## src/rtl/regfile_pkg.sv

```systemverilog
// Shared register-file constants for the writeback path.
// The requester count here is the default width of the writeback arbiter.
package regfile_pkg;
    localparam int          REG_AW   = 5;
    localparam int          REG_DW   = 32;
    localparam int          REG_NUM  = 32;
    localparam logic [4:0]  REG_ZERO = 5'd0;
    localparam logic [4:0]  REG_RA   = 5'd31;
    localparam int          N_WB_REQ = 3;
endpackage

```

## src/rtl/regfile_wb_arbiter_rr.sv

```systemverilog
// Generic round-robin arbiter.
// It grants the first asserted request at or after ptr_i, wrapping modulo N.
module rr_arbiter #(
    parameter int N  = 3,
    parameter int PW = $clog2(N)
) (
    input  logic [N-1:0]  req_i,
    input  logic [PW-1:0] ptr_i,
    output logic [N-1:0]  grant_o,
    output logic [PW-1:0] grant_idx_o
);

    logic w_found;

    always_comb begin
        grant_o     = '0;
        grant_idx_o = '0;
        w_found     = 1'b0;
        for (int k = 0; k < N; k++) begin
            int idx;
            idx = int'(ptr_i) + k;
            if (idx >= N) begin
                idx = idx - N;
            end
            if (!w_found && req_i[idx]) begin
                w_found      = 1'b1;
                grant_o[idx] = 1'b1;
                grant_idx_o  = PW'(idx);
            end
        end
    end

endmodule

```

## src/rtl/regfile_wb_arbiter.sv

```systemverilog
// Shares the register-file write port among writeback units.
// It also tracks issued-but-uncommitted destinations so the decoder can detect hazards.
module regfile_wb_arbiter
    import regfile_pkg::*;
#(
    parameter int N_REQ = N_WB_REQ,
    parameter int AW    = REG_AW,
    parameter int DW    = REG_DW
) (
    input  logic                clk,
    input  logic                rst_n,
    input  logic [N_REQ-1:0]    req_valid_i,
    input  logic [N_REQ*AW-1:0] req_wa_i,
    input  logic [N_REQ*DW-1:0] req_wd_i,
    output logic [N_REQ-1:0]    req_ready_o,
    input  logic                rsv_valid_i,
    input  logic [AW-1:0]       rsv_wa_i,
    input  logic [AW-1:0]       chk_ra1_i,
    input  logic [AW-1:0]       chk_ra2_i,
    output logic                hazard_o,
    output logic                RegWrite_o,
    output logic [AW-1:0]       wa_o,
    output logic [DW-1:0]       wd_o,
    output logic [2**AW-1:0]    pending_o,
    output logic                rsv_err_o
);

    localparam int PW   = $clog2(N_REQ);
    localparam int NREG = 2**AW;

    logic [N_REQ-1:0] w_grant;
    logic [PW-1:0]    w_gidx;
    logic             w_take;
    logic [AW-1:0]    w_gwa;
    logic [DW-1:0]    w_gwd;
    logic [PW-1:0]    r_rr_ptr;
    logic [NREG-1:0]  r_pending;
    logic [NREG-1:0]  w_pending_next;
    logic             r_rsv_err;
    logic             w_rsv_collide;

    rr_arbiter #(
        .N  (N_REQ),
        .PW (PW)
    ) u_arb (
        .req_i       (req_valid_i),
        .ptr_i       (r_rr_ptr),
        .grant_o     (w_grant),
        .grant_idx_o (w_gidx)
    );

    assign req_ready_o = rst_n ? w_grant : '0;
    assign w_take      = |req_ready_o;
    assign w_gwa       = req_wa_i[int'(w_gidx)*AW +: AW];
    assign w_gwd       = req_wd_i[int'(w_gidx)*DW +: DW];

    // A grant to r0 still consumes the request and advances the pointer, but never writes.
    always_ff @(posedge clk) begin
        if (!rst_n) begin
            r_rr_ptr   <= '0;
            RegWrite_o <= 1'b0;
            wa_o       <= '0;
            wd_o       <= '0;
        end else if (w_take) begin
            r_rr_ptr   <= (w_gidx == PW'(N_REQ-1)) ? '0 : w_gidx + PW'(1);
            RegWrite_o <= (w_gwa != '0);
            wa_o       <= w_gwa;
            wd_o       <= w_gwd;
        end else begin
            RegWrite_o <= 1'b0;
        end
    end

    // Set is applied after clear so a fresh reservation survives a same-cycle commit.
    always_comb begin
        w_pending_next = r_pending;
        w_rsv_collide  = 1'b0;
        if (RegWrite_o) begin
            w_pending_next[wa_o] = 1'b0;
        end
        if (rsv_valid_i && (rsv_wa_i != '0)) begin
            w_pending_next[rsv_wa_i] = 1'b1;
            if (r_pending[rsv_wa_i] && !(RegWrite_o && (wa_o == rsv_wa_i))) begin
                w_rsv_collide = 1'b1;
            end
        end
    end

    always_ff @(posedge clk) begin
        if (!rst_n) begin
            r_pending <= '0;
            r_rsv_err <= 1'b0;
        end else begin
            r_pending <= w_pending_next;
            if (w_rsv_collide) begin
                r_rsv_err <= 1'b1;
            end
        end
    end

    assign hazard_o  = ((chk_ra1_i != '0) && r_pending[chk_ra1_i]) ||
                       ((chk_ra2_i != '0) && r_pending[chk_ra2_i]);
    assign pending_o = r_pending;
    assign rsv_err_o = r_rsv_err;

endmodule

```

## config.mk

```make
export PLATFORM = asap7
export DESIGN_NAME = regfile_wb_arbiter
export DESIGN_NICKNAME = d
export VERILOG_FILES = /design/src/rtl/regfile_pkg.sv /design/src/rtl/regfile_wb_arbiter_rr.sv /design/src/rtl/regfile_wb_arbiter.sv
export SDC_FILE = /design/constraint.sdc
export NUM_CORES = 1
export LEC_CHECK = 0
export ABC_AREA = 1
export ABC_CLOCK_PERIOD_IN_PS = 480
export BUFFER_PORTS_ARGS = -buffer_cell BUFx4_ASAP7_75t_R
export CAP_MARGIN = 25
export CORE_ASPECT_RATIO = 1.4
export CORE_MARGIN = 1
export CORE_UTILIZATION = 55
export CORNER = TC
export CTS_BUF_LIST = BUFx4_ASAP7_75t_R
export CTS_CLUSTER_DIAMETER = 10
export DETAILED_ROUTE_END_ITERATION = 10
export HOLD_SLACK_MARGIN = 15.0
export PLACE_DENSITY = 0.85
export SLEW_MARGIN = 20
export SYNTH_ARGS = -nofsm -noshare
export SYNTH_HDL_FRONTEND = slang
export SYNTH_SLANG_ARGS = --single-unit
```

## constraint.sdc

```tcl
# times in ps, capacitances in fF
create_clock -name clk -period 480 [get_ports clk]
set_input_delay 96 -clock clk [delete_from_list [all_inputs] [get_ports clk]]
set_output_delay 96 -clock clk [all_outputs]
set_load 0.5 [all_outputs]
```

==> impl_metrics.toml, run 1 <==
[critical_path]
path_delay_family = "simple AND/OR/NAND/NOR gates"
worstPathMaxFanout = 9
path_cells = "INVx5 -> NAND2x2 -> INVx1 -> OR5x1 -> NAND2x2 -> NAND2x1 -> INVx1 -> BUFx4"
cpMaxStageDelayCell = "DFFHQNx1"
crit_path_max_incr_delay_ps = 92
criticalPathCategory = "register to primary output"
crit_buf_inv = 4
end_kind = "primary output"
worstPathRequired_ps = 384
cp-start-kind = "register"
crit_arrival_ps = 366

[clock_network]
cts_setup_buffers = 0
hold_buffers = 0
htreeDepth = 3
clk_latency_ps = 63
ctsResizeCount = 0
numCtsBuffers = 9
cts_buffer_depth = 2
clock-root-buffer = "BUFx4"
cts.sinks = 73
cts_tree = "built"
path_clk_slew_ps = 25

[timing]
worst_pin_slew_ps = 134
finalCritPeriodShare_pct = 96.3
finClkSkew_ps = 3.86
fmax_ghz = 2.16
setup_violations = 0
hold_viol_final = 0
tns_ps = 0
fin_crit_ps = 462
max-slew-margin-rel_pct = 58.0
grt_setup_unrepaired = "false"
slew_violations = 0

[route]
vias = 7332
first_pass_iters = 4
antenna_left = 0
drc = 0
detail_route.wl_per_cell_um = 2.00
drt-initial-drc-count = 122
viasPerCell = 6.80
drt_wl_total_um = 2160

[logic_synthesis]
syn_inst = 787
yosysSeqAreaShare_pct = 24.8
netlist_top_cells_count = "AO21x1, INVx1, DFFHQNx1"
synth.area.top_cells = "DFFHQNx1, AO21x1, AOI21x1"
synth_area_um2 = 85.9
synth.most_common_cell = "AO21x1"
synth-async-reset-ratio_pct = 0
ys_warn_count = 1
avgSynthCellArea_um2 = 0.109
ys.flop_type = "DFFHQNx1"
ys_ff_latch = 73
ys_types = 36
synth_top_area_share_pct = 24.8
synth_fp_nets = 919
synth_top_area_cell = "DFFHQNx1"

[placement]
placedCellCount = 1062
post-dp-hpwl_um = 1770
gp_congestion = 0.578
io_buffers = 206

[floorplan]
core_um2 = 154
die_w_um = 12.6
rows = 54
start_util_pct = 55.9
ios = 207
die-area_um2 = 211
die_h_um = 16.8

[global_routing]
grt_pass1_wl_um = 3440
grt_max_degree = 39
grt_pass1_vias = 7113
grt_use_total_pct = 12.5
grt_overflow = 0

[finish]
fin_nets = 1097
antenna_cells = 0
instances_no_fill = 1078
multi_input_area_um2 = 54.5
fillCellCount = 913
syn_to_final_growth_pct = 25.2
regArea_um2 = 21.3
fin_util_pct = 70.0
drive_gt1_share_pct = 37.5

[power]
p_per_area_nw_per_um2 = 9790
total_power_mw = 1.05
vdd_ir_drop_max_uv = 4800
leakage_nw = 101

[run]
cap_violations = 0

[outcome]
status = "finished, final reports clean"

[min_path]
min_path_type = "register to register"
==> kinds of logic after synthesis <==
logic type,share of synthesized area [%]
AO/OA/AOI/OAI,37.8
XOR/XNOR,0.187
buffers and inverters,11.8
flip-flops,24.8
AND/OR/NAND/NOR,25.4
==> state kept, by name, summed over array words and instances, names as in the netlist <==
register / count
rsv_err_o: 1
r_rr_ptr: 2
wd_o: 32
wa_o: 5
pending_o: 32
RegWrite_o: 1
==> where the power goes <==
group          internal, mW  total, mW  switching [mW]
combinational         0.322      0.665           0.343
sequential            0.247      0.279          0.0317
clock                0.0470      0.109          0.0622
total                 0.616       1.05           0.437
==> through the flow <==
step	worst slack, ps	hold slack [ps]	instance area [µm²]
6_report	17.8	53.1	108
5_1_grt	0.0284	54.2	108
4_1_cts	16.1	53.6	108
3_5_place_dp	46.2	53.6	106
3_3_place_gp	47.6	52.9	106
2_1_floorplan	85.8	51.9	85.9
==> cell type report <==
class | instances | share of cell area [%]
Tap cell | 108 | 2.93
Inverter | 107 | 4.49
Clock buffer | 12 | 1.14
Sequential cell | 73 | 19.8
Multi-Input combinational cell | 556 | 50.7
Clock inverter | 4 | 0.231
Timing Repair Buffer | 218 | 20.7
==> layout by cell type (no fill, tap or decap), drive strengths merged <==
| cell | Yosys | routed |
|---|---|---|
| NAND2 | 58 | 58 |
| DFFHQN | 73 | 73 |
| OA211 | 5 | 5 |
| NOR2 | 79 | 79 |
| AO32 | 5 | 5 |
| AND4 | 1 | 1 |
| AND2 | 36 | 36 |
| OA22 | 2 | 2 |
| NOR3 | 2 | 2 |
| INV | 107 | 111 |
| OR4 | 2 | 2 |
| AOI21 | 49 | 49 |
| OR5 | 2 | 2 |
| BUF | 51 | 230 |
| OAI21 | 8 | 8 |
| AO21 | 192 | 192 |
| NAND3 | 6 | 6 |
| OA21 | 50 | 50 |
| AND3 | 32 | 32 |
| AOI211 | 1 | 1 |
| XNOR2 | 1 | 1 |
| AND5 | 1 | 1 |
| OA31 | 1 | 1 |
| OR3 | 9 | 9 |
| AO22 | 7 | 7 |
| AOI22 | 7 | 7 |
==> worst paths after layout <==
check                                  from  slack, ps  cells past startpoint              to
worst max-delay path            r_rr_ptr[1]         18                      8  req_ready_o[2]
worst min-delay path              rsv_err_o         53                      1       rsv_err_o
worst max register to register  r_rr_ptr[1]         68                     10        wd_o[16]
worst min register to register    rsv_err_o         53                      1       rsv_err_o
==> routing by layer <==
layer | part of all wire, % | track usage [%] | wire length, µm
M4 | 13 | 6.25 | 276
M7 | 0 | 0 | 0
M2 | 32 | 23.6 | 689
M5 | 5.5 | 4.54 | 118
M3 | 50 | 26.3 | 1070
M6 | 0 | 0 | 0
Note: power is estimated with default switching activity, not from simulation.
==> inputs of run 2 (changes only) <==
--- a/config.mk
+++ b/config.mk
@@ -11,13 +11,14 @@
 export CAP_MARGIN = 25
 export CORE_ASPECT_RATIO = 1.4
 export CORE_MARGIN = 1
-export CORE_UTILIZATION = 55
+export CORE_UTILIZATION = 45
 export CORNER = TC
 export CTS_BUF_LIST = BUFx4_ASAP7_75t_R
 export CTS_CLUSTER_DIAMETER = 10
 export DETAILED_ROUTE_END_ITERATION = 10
 export HOLD_SLACK_MARGIN = 15.0
-export PLACE_DENSITY = 0.85
+export PLACE_DENSITY = 0.72
+export SKIP_LAST_GASP = 1
 export SLEW_MARGIN = 20
 export SYNTH_ARGS = -nofsm -noshare
 export SYNTH_HDL_FRONTEND = slang
==> impl_metrics.toml, run 2 (synthesis gave the netlist of run 1 again) <==
[outcome]
status = "finished, final reports clean"

[clock_network]
ctsResizeCount = 0
hold_buffers = 0
clock-root-buffer = "BUFx4"
cts_setup_buffers = 0
htreeDepth = 3
cts_buffer_depth = 2
path_clk_slew_ps = 26
clk_latency_ps = 64
numCtsBuffers = 9
cts.sinks = 73
cts_tree = "built"

[placement]
post-dp-hpwl_um = 1900
pre_cts_slack_ps = 50.7
gp_congestion = 0.567
io_buffers = 206
placedCellCount = 1077
dpl_cell_area_um2 = 107

[power]
vdd_ir_drop_max_uv = 3320
p_comb_share_pct = 63.5
p_per_area_nw_per_um2 = 9790
total_power_mw = 1.06
internal_power_mw = 0.616
p_seq_share_pct = 26.4
leakage_nw = 102
p_sw_share_pct = 41.8
clkPwrFrac_pct = 10.2
p_switching_mw = 0.443

[timing]
finalCritPeriodShare_pct = 92.9
slew_violations = 0
worst_slack_ps = 34.3
worst_pin_slew_ps = 116
grt_setup_unrepaired = "false"
max-slew-margin-rel_pct = 63.8
fin_crit_ps = 446
finClkSkew_ps = 5.05
hold_viol_final = 0
tns_ps = 0
fmax_ghz = 2.24
setup_violations = 0

[critical_path]
worstPathMaxFanout = 7
crit_arrival_ps = 350
cp-start-kind = "register"
r2r-start = "r_rr_ptr[0]"
crit_start = "r_rr_ptr[0]"
worstPathRequired_ps = 384
criticalPathCategory = "register to primary output"
end_kind = "primary output"

[route]
vias = 7346
viasPerCell = 6.72
drt_wl_total_um = 2300
first_pass_iters = 4
detail_route.wl_per_cell_um = 2.10
antenna_left = 0
drc = 0
drt-initial-drc-count = 133

[global_routing]
grt_overflow = 0
grt_pass1_wl_um = 3540
grt_util_m4_pct = 5.94
m3_usage_pct = 23.6
grt-busiest-layer = "M3"
grtUsagem2_pct = 20.8
grt_use_total_pct = 11.1
grt_max_degree = 39
grt_pass1_vias = 7027

[floorplan]
die_w_um = 13.7
die-area_um2 = 251
start_util_pct = 45.7
die_h_um = 18.3
rows = 60
core_um2 = 188
ios = 207

[run]
cap_violations = 0

[finish]
final_cell_mix = "BUFx4, AO21x1, INVx1"
drive_gt1_share_pct = 37.7
syn_to_final_growth_pct = 26.0
antenna_cells = 0
fin_nets = 1100
final_common_cell = "BUFx4"
final_cell_area_um2 = 108
fillCellCount = 1082
instances_no_fill = 1093

[min_path]
hp-start = "rsv_err_o"
min_path_type = "register to register"
## run 2: changes by cell type in the layout (fill, tap and decap cells not counted), sizes merged
cell and change:
BUF +1, INV +2
## run 2: layout make-up
class	instances	area, µm²	share of cell area [%]
Clock buffer	10	1.02	0.944
Clock inverter	6	0.423	0.391
Inverter	107	4.83	4.46
Multi-Input combinational cell	556	54.5	50.4
Sequential cell	73	21.3	19.7
Tap cell	120	3.50	3.23
Timing Repair Buffer	221	22.6	20.9
## run 2: critical path, cell delays in order, from the launching register on
cell	delay [ps]
DFFHQNx1	100
INVx5	22
NAND2x1	27
INVx1	13
OR5x1	50
NAND2x2	24
NAND2x1	14
INVx1	10
BUFx4	23
## run 2: final timing paths
kind	depth (start not counted)	slack [ps]	to
max	8	34	req_ready_o[2]
min	1	53	rsv_err_o
max reg2reg	10	70	wd_o[17]
min reg2reg	1	53	rsv_err_o
## run 2: power by group through the flow
stage / clock network (mW) / logic, mW / registers [mW]
floorplan: 0 / 0.595 / 0.276
global placement: 0 / 0.674 / 0.287
detailed placement: 0 / 0.676 / 0.287
CTS: 0.109 / 0.677 / 0.279
global route: 0.114 / 0.705 / 0.282
finish: 0.108 / 0.672 / 0.279
## run 2: per-stage QoR
| step | hold WS, ps | util, % |
|---|---|---|
| after floorplan | 51.9 | - |
| after global placement | 53.4 | 56.7 |
| after detailed placement | 53.4 | 56.7 |
| after CTS | 53.3 | 57.5 |
| after global routing | 55.4 | 57.5 |
| final | 53.1 | 57.5 |
## run 2: layer usage
layer	wire length (µm)	part of all wire, %
M6	0	0
M5	117	5.1
M3	1170	51
M7	0	0
M4	283	12
M2	728	32
==> inputs of run 3 (changes only) <==
--- a/config.mk
+++ b/config.mk
@@ -11,13 +11,14 @@
 export CAP_MARGIN = 25
 export CORE_ASPECT_RATIO = 1.4
 export CORE_MARGIN = 1
-export CORE_UTILIZATION = 45
+export CORE_UTILIZATION = 40
 export CORNER = TC
 export CTS_BUF_LIST = BUFx4_ASAP7_75t_R
 export CTS_CLUSTER_DIAMETER = 10
 export DETAILED_ROUTE_END_ITERATION = 10
 export HOLD_SLACK_MARGIN = 15.0
-export PLACE_DENSITY = 0.72
+export PLACE_DENSITY = 0.66
+export REMOVE_ABC_BUFFERS = 1
 export SKIP_LAST_GASP = 1
 export SLEW_MARGIN = 20
 export SYNTH_ARGS = -nofsm -noshare
==> impl_metrics.toml, run 3 (synthesis gave the netlist of run 1 again) <==
[floorplan]
rows = 63
die-area_um2 = 278
die_h_um = 19.3
start_util_pct = 41.0
ios = 207
die_w_um = 14.4
core_um2 = 209

[finish]
final_common_cell = "BUFx4"
fillCellCount = 1176
drive_gt1_share_pct = 37.2
antenna_cells = 0
syn_to_final_growth_pct = 25.2
regArea_um2 = 21.3
fin_util_pct = 51.3
fin_nets = 1093
final_cell_mix = "BUFx4, AO21x1, INVx1"
multi_input_area_um2 = 54.5

[timing]
grt_setup_unrepaired = "false"
worst_slack_ps = 37.4
hold_viol_final = 0
max-slew-margin-rel_pct = 38.2
finalCritPeriodShare_pct = 92.2
fmax_ghz = 2.26
fin_crit_ps = 443
slew_violations = 0
finClkSkew_ps = 3.69
worst_pin_slew_ps = 198
setup_violations = 0

[placement]
post-dp-hpwl_um = 1920
gp_congestion = 0.579
pre_cts_slack_ps = 46.4
io_buffers = 206

[route]
viasPerCell = 6.64
wl_m4_um = 307
antenna_left = 0
m2_length_um = 830
drt_wl_total_um = 2370
vias = 7246
detail_route.wl_per_cell_um = 2.18
wl_m3_um = 1150
first_pass_iters = 4
drt-initial-drc-count = 120
drc = 0

[clock_network]
numCtsBuffers = 9
htreeDepth = 3
ctsResizeCount = 0
clk_latency_ps = 64
path_clk_slew_ps = 26
cts_buffer_depth = 2
hold_buffers = 0
clock-root-buffer = "BUFx4"
cts_tree = "built"
cts.sinks = 73
cts_setup_buffers = 0

[min_path]
min_path_type = "register to register"

[run]
cap_violations = 0

[power]
leakage_nw = 101
p_per_area_nw_per_um2 = 9730
vdd_ir_drop_max_uv = 3300

[critical_path]
crit_arrival_ps = 347
worstPathRequired_ps = 384
end_kind = "primary output"
criticalPathCategory = "register to primary output"
cp-start-kind = "register"
worstPathMaxFanout = 7

[global_routing]
grt_overflow = 0
grt_max_degree = 48
grt_use_total_pct = 10.4
grt_pass1_wl_um = 3650
grt_pass1_vias = 6944

[outcome]
status = "finished, final reports clean"
run 3: changes by cell type in the layout (fill, tap and decap cells not counted), sizes merged:
cell and change:
BUF -8
run 3: final cells by class:
cell class | instances | area share, %
Timing Repair Buffer | 214 | 20.3
Inverter | 107 | 4.49
Clock inverter | 6 | 0.407
Tap cell | 126 | 3.42
Sequential cell | 73 | 19.8
Clock buffer | 9 | 0.855
Multi-Input combinational cell | 556 | 50.7
run 3: final timing paths:
path / end / depth (start not counted) / startpoint / slack (ps)
worst min register to register: rsv_err_o / 1 / rsv_err_o / 53
worst min-delay path: rsv_err_o / 1 / rsv_err_o / 53
worst max-delay path: req_ready_o[1] / 9 / r_rr_ptr[0] / 37
worst max register to register: wd_o[17] / 10 / r_rr_ptr[0] / 76
run 3: worst max-delay path, cell delays in order (launching register included):
cell,delay [ps]
DFFHQNx1,94
INVx5,26
NAND3x1,24
NAND2x1,21
NOR2x1,14
NAND3x1,24
NAND3x1,19
NAND2x1,18
INVx1,13
BUFx4,27
run 3: power breakdown:
part | internal (mW) | switching [mW] | total, mW
Sequential | 0.247 | 0.0315 | 0.279
Combinational | 0.320 | 0.343 | 0.662
Clock | 0.0383 | 0.0665 | 0.105
run 3: metrics by stage:
step | setup TNS, ps | area (µm²) | cells | hold slack (ps) | power, mW
6_report | 0 | 107 | 1091 | 53.4 | 1.05
5_1_grt | 0 | 107 | 1091 | 57.6 | 1.09
4_1_cts | 0 | 107 | 1091 | 53.8 | 1.05
3_5_place_dp | 0 | 106 | 1076 | 53.7 | 0.954
3_3_place_gp | 0 | 106 | 1076 | 53.6 | 0.954
2_1_floorplan | -5666 | 80.6 | 736 | 51.9 | 0.793
run 3: per-layer routing:
| layer | vias to the layer above | global-route usage, % | share of wire (%) |
|---|---|---|---|
| M4 | 76 | 6.39 | 13 |
| M5 | 0 | 2.89 | 3.7 |
| M7 | - | 0 | 0 |
| M3 | 410 | 21.1 | 48 |
| M2 | 3783 | 20.4 | 35 |
| M6 | 0 | 0 | 0 |
| M1 | 2977 | - | - |
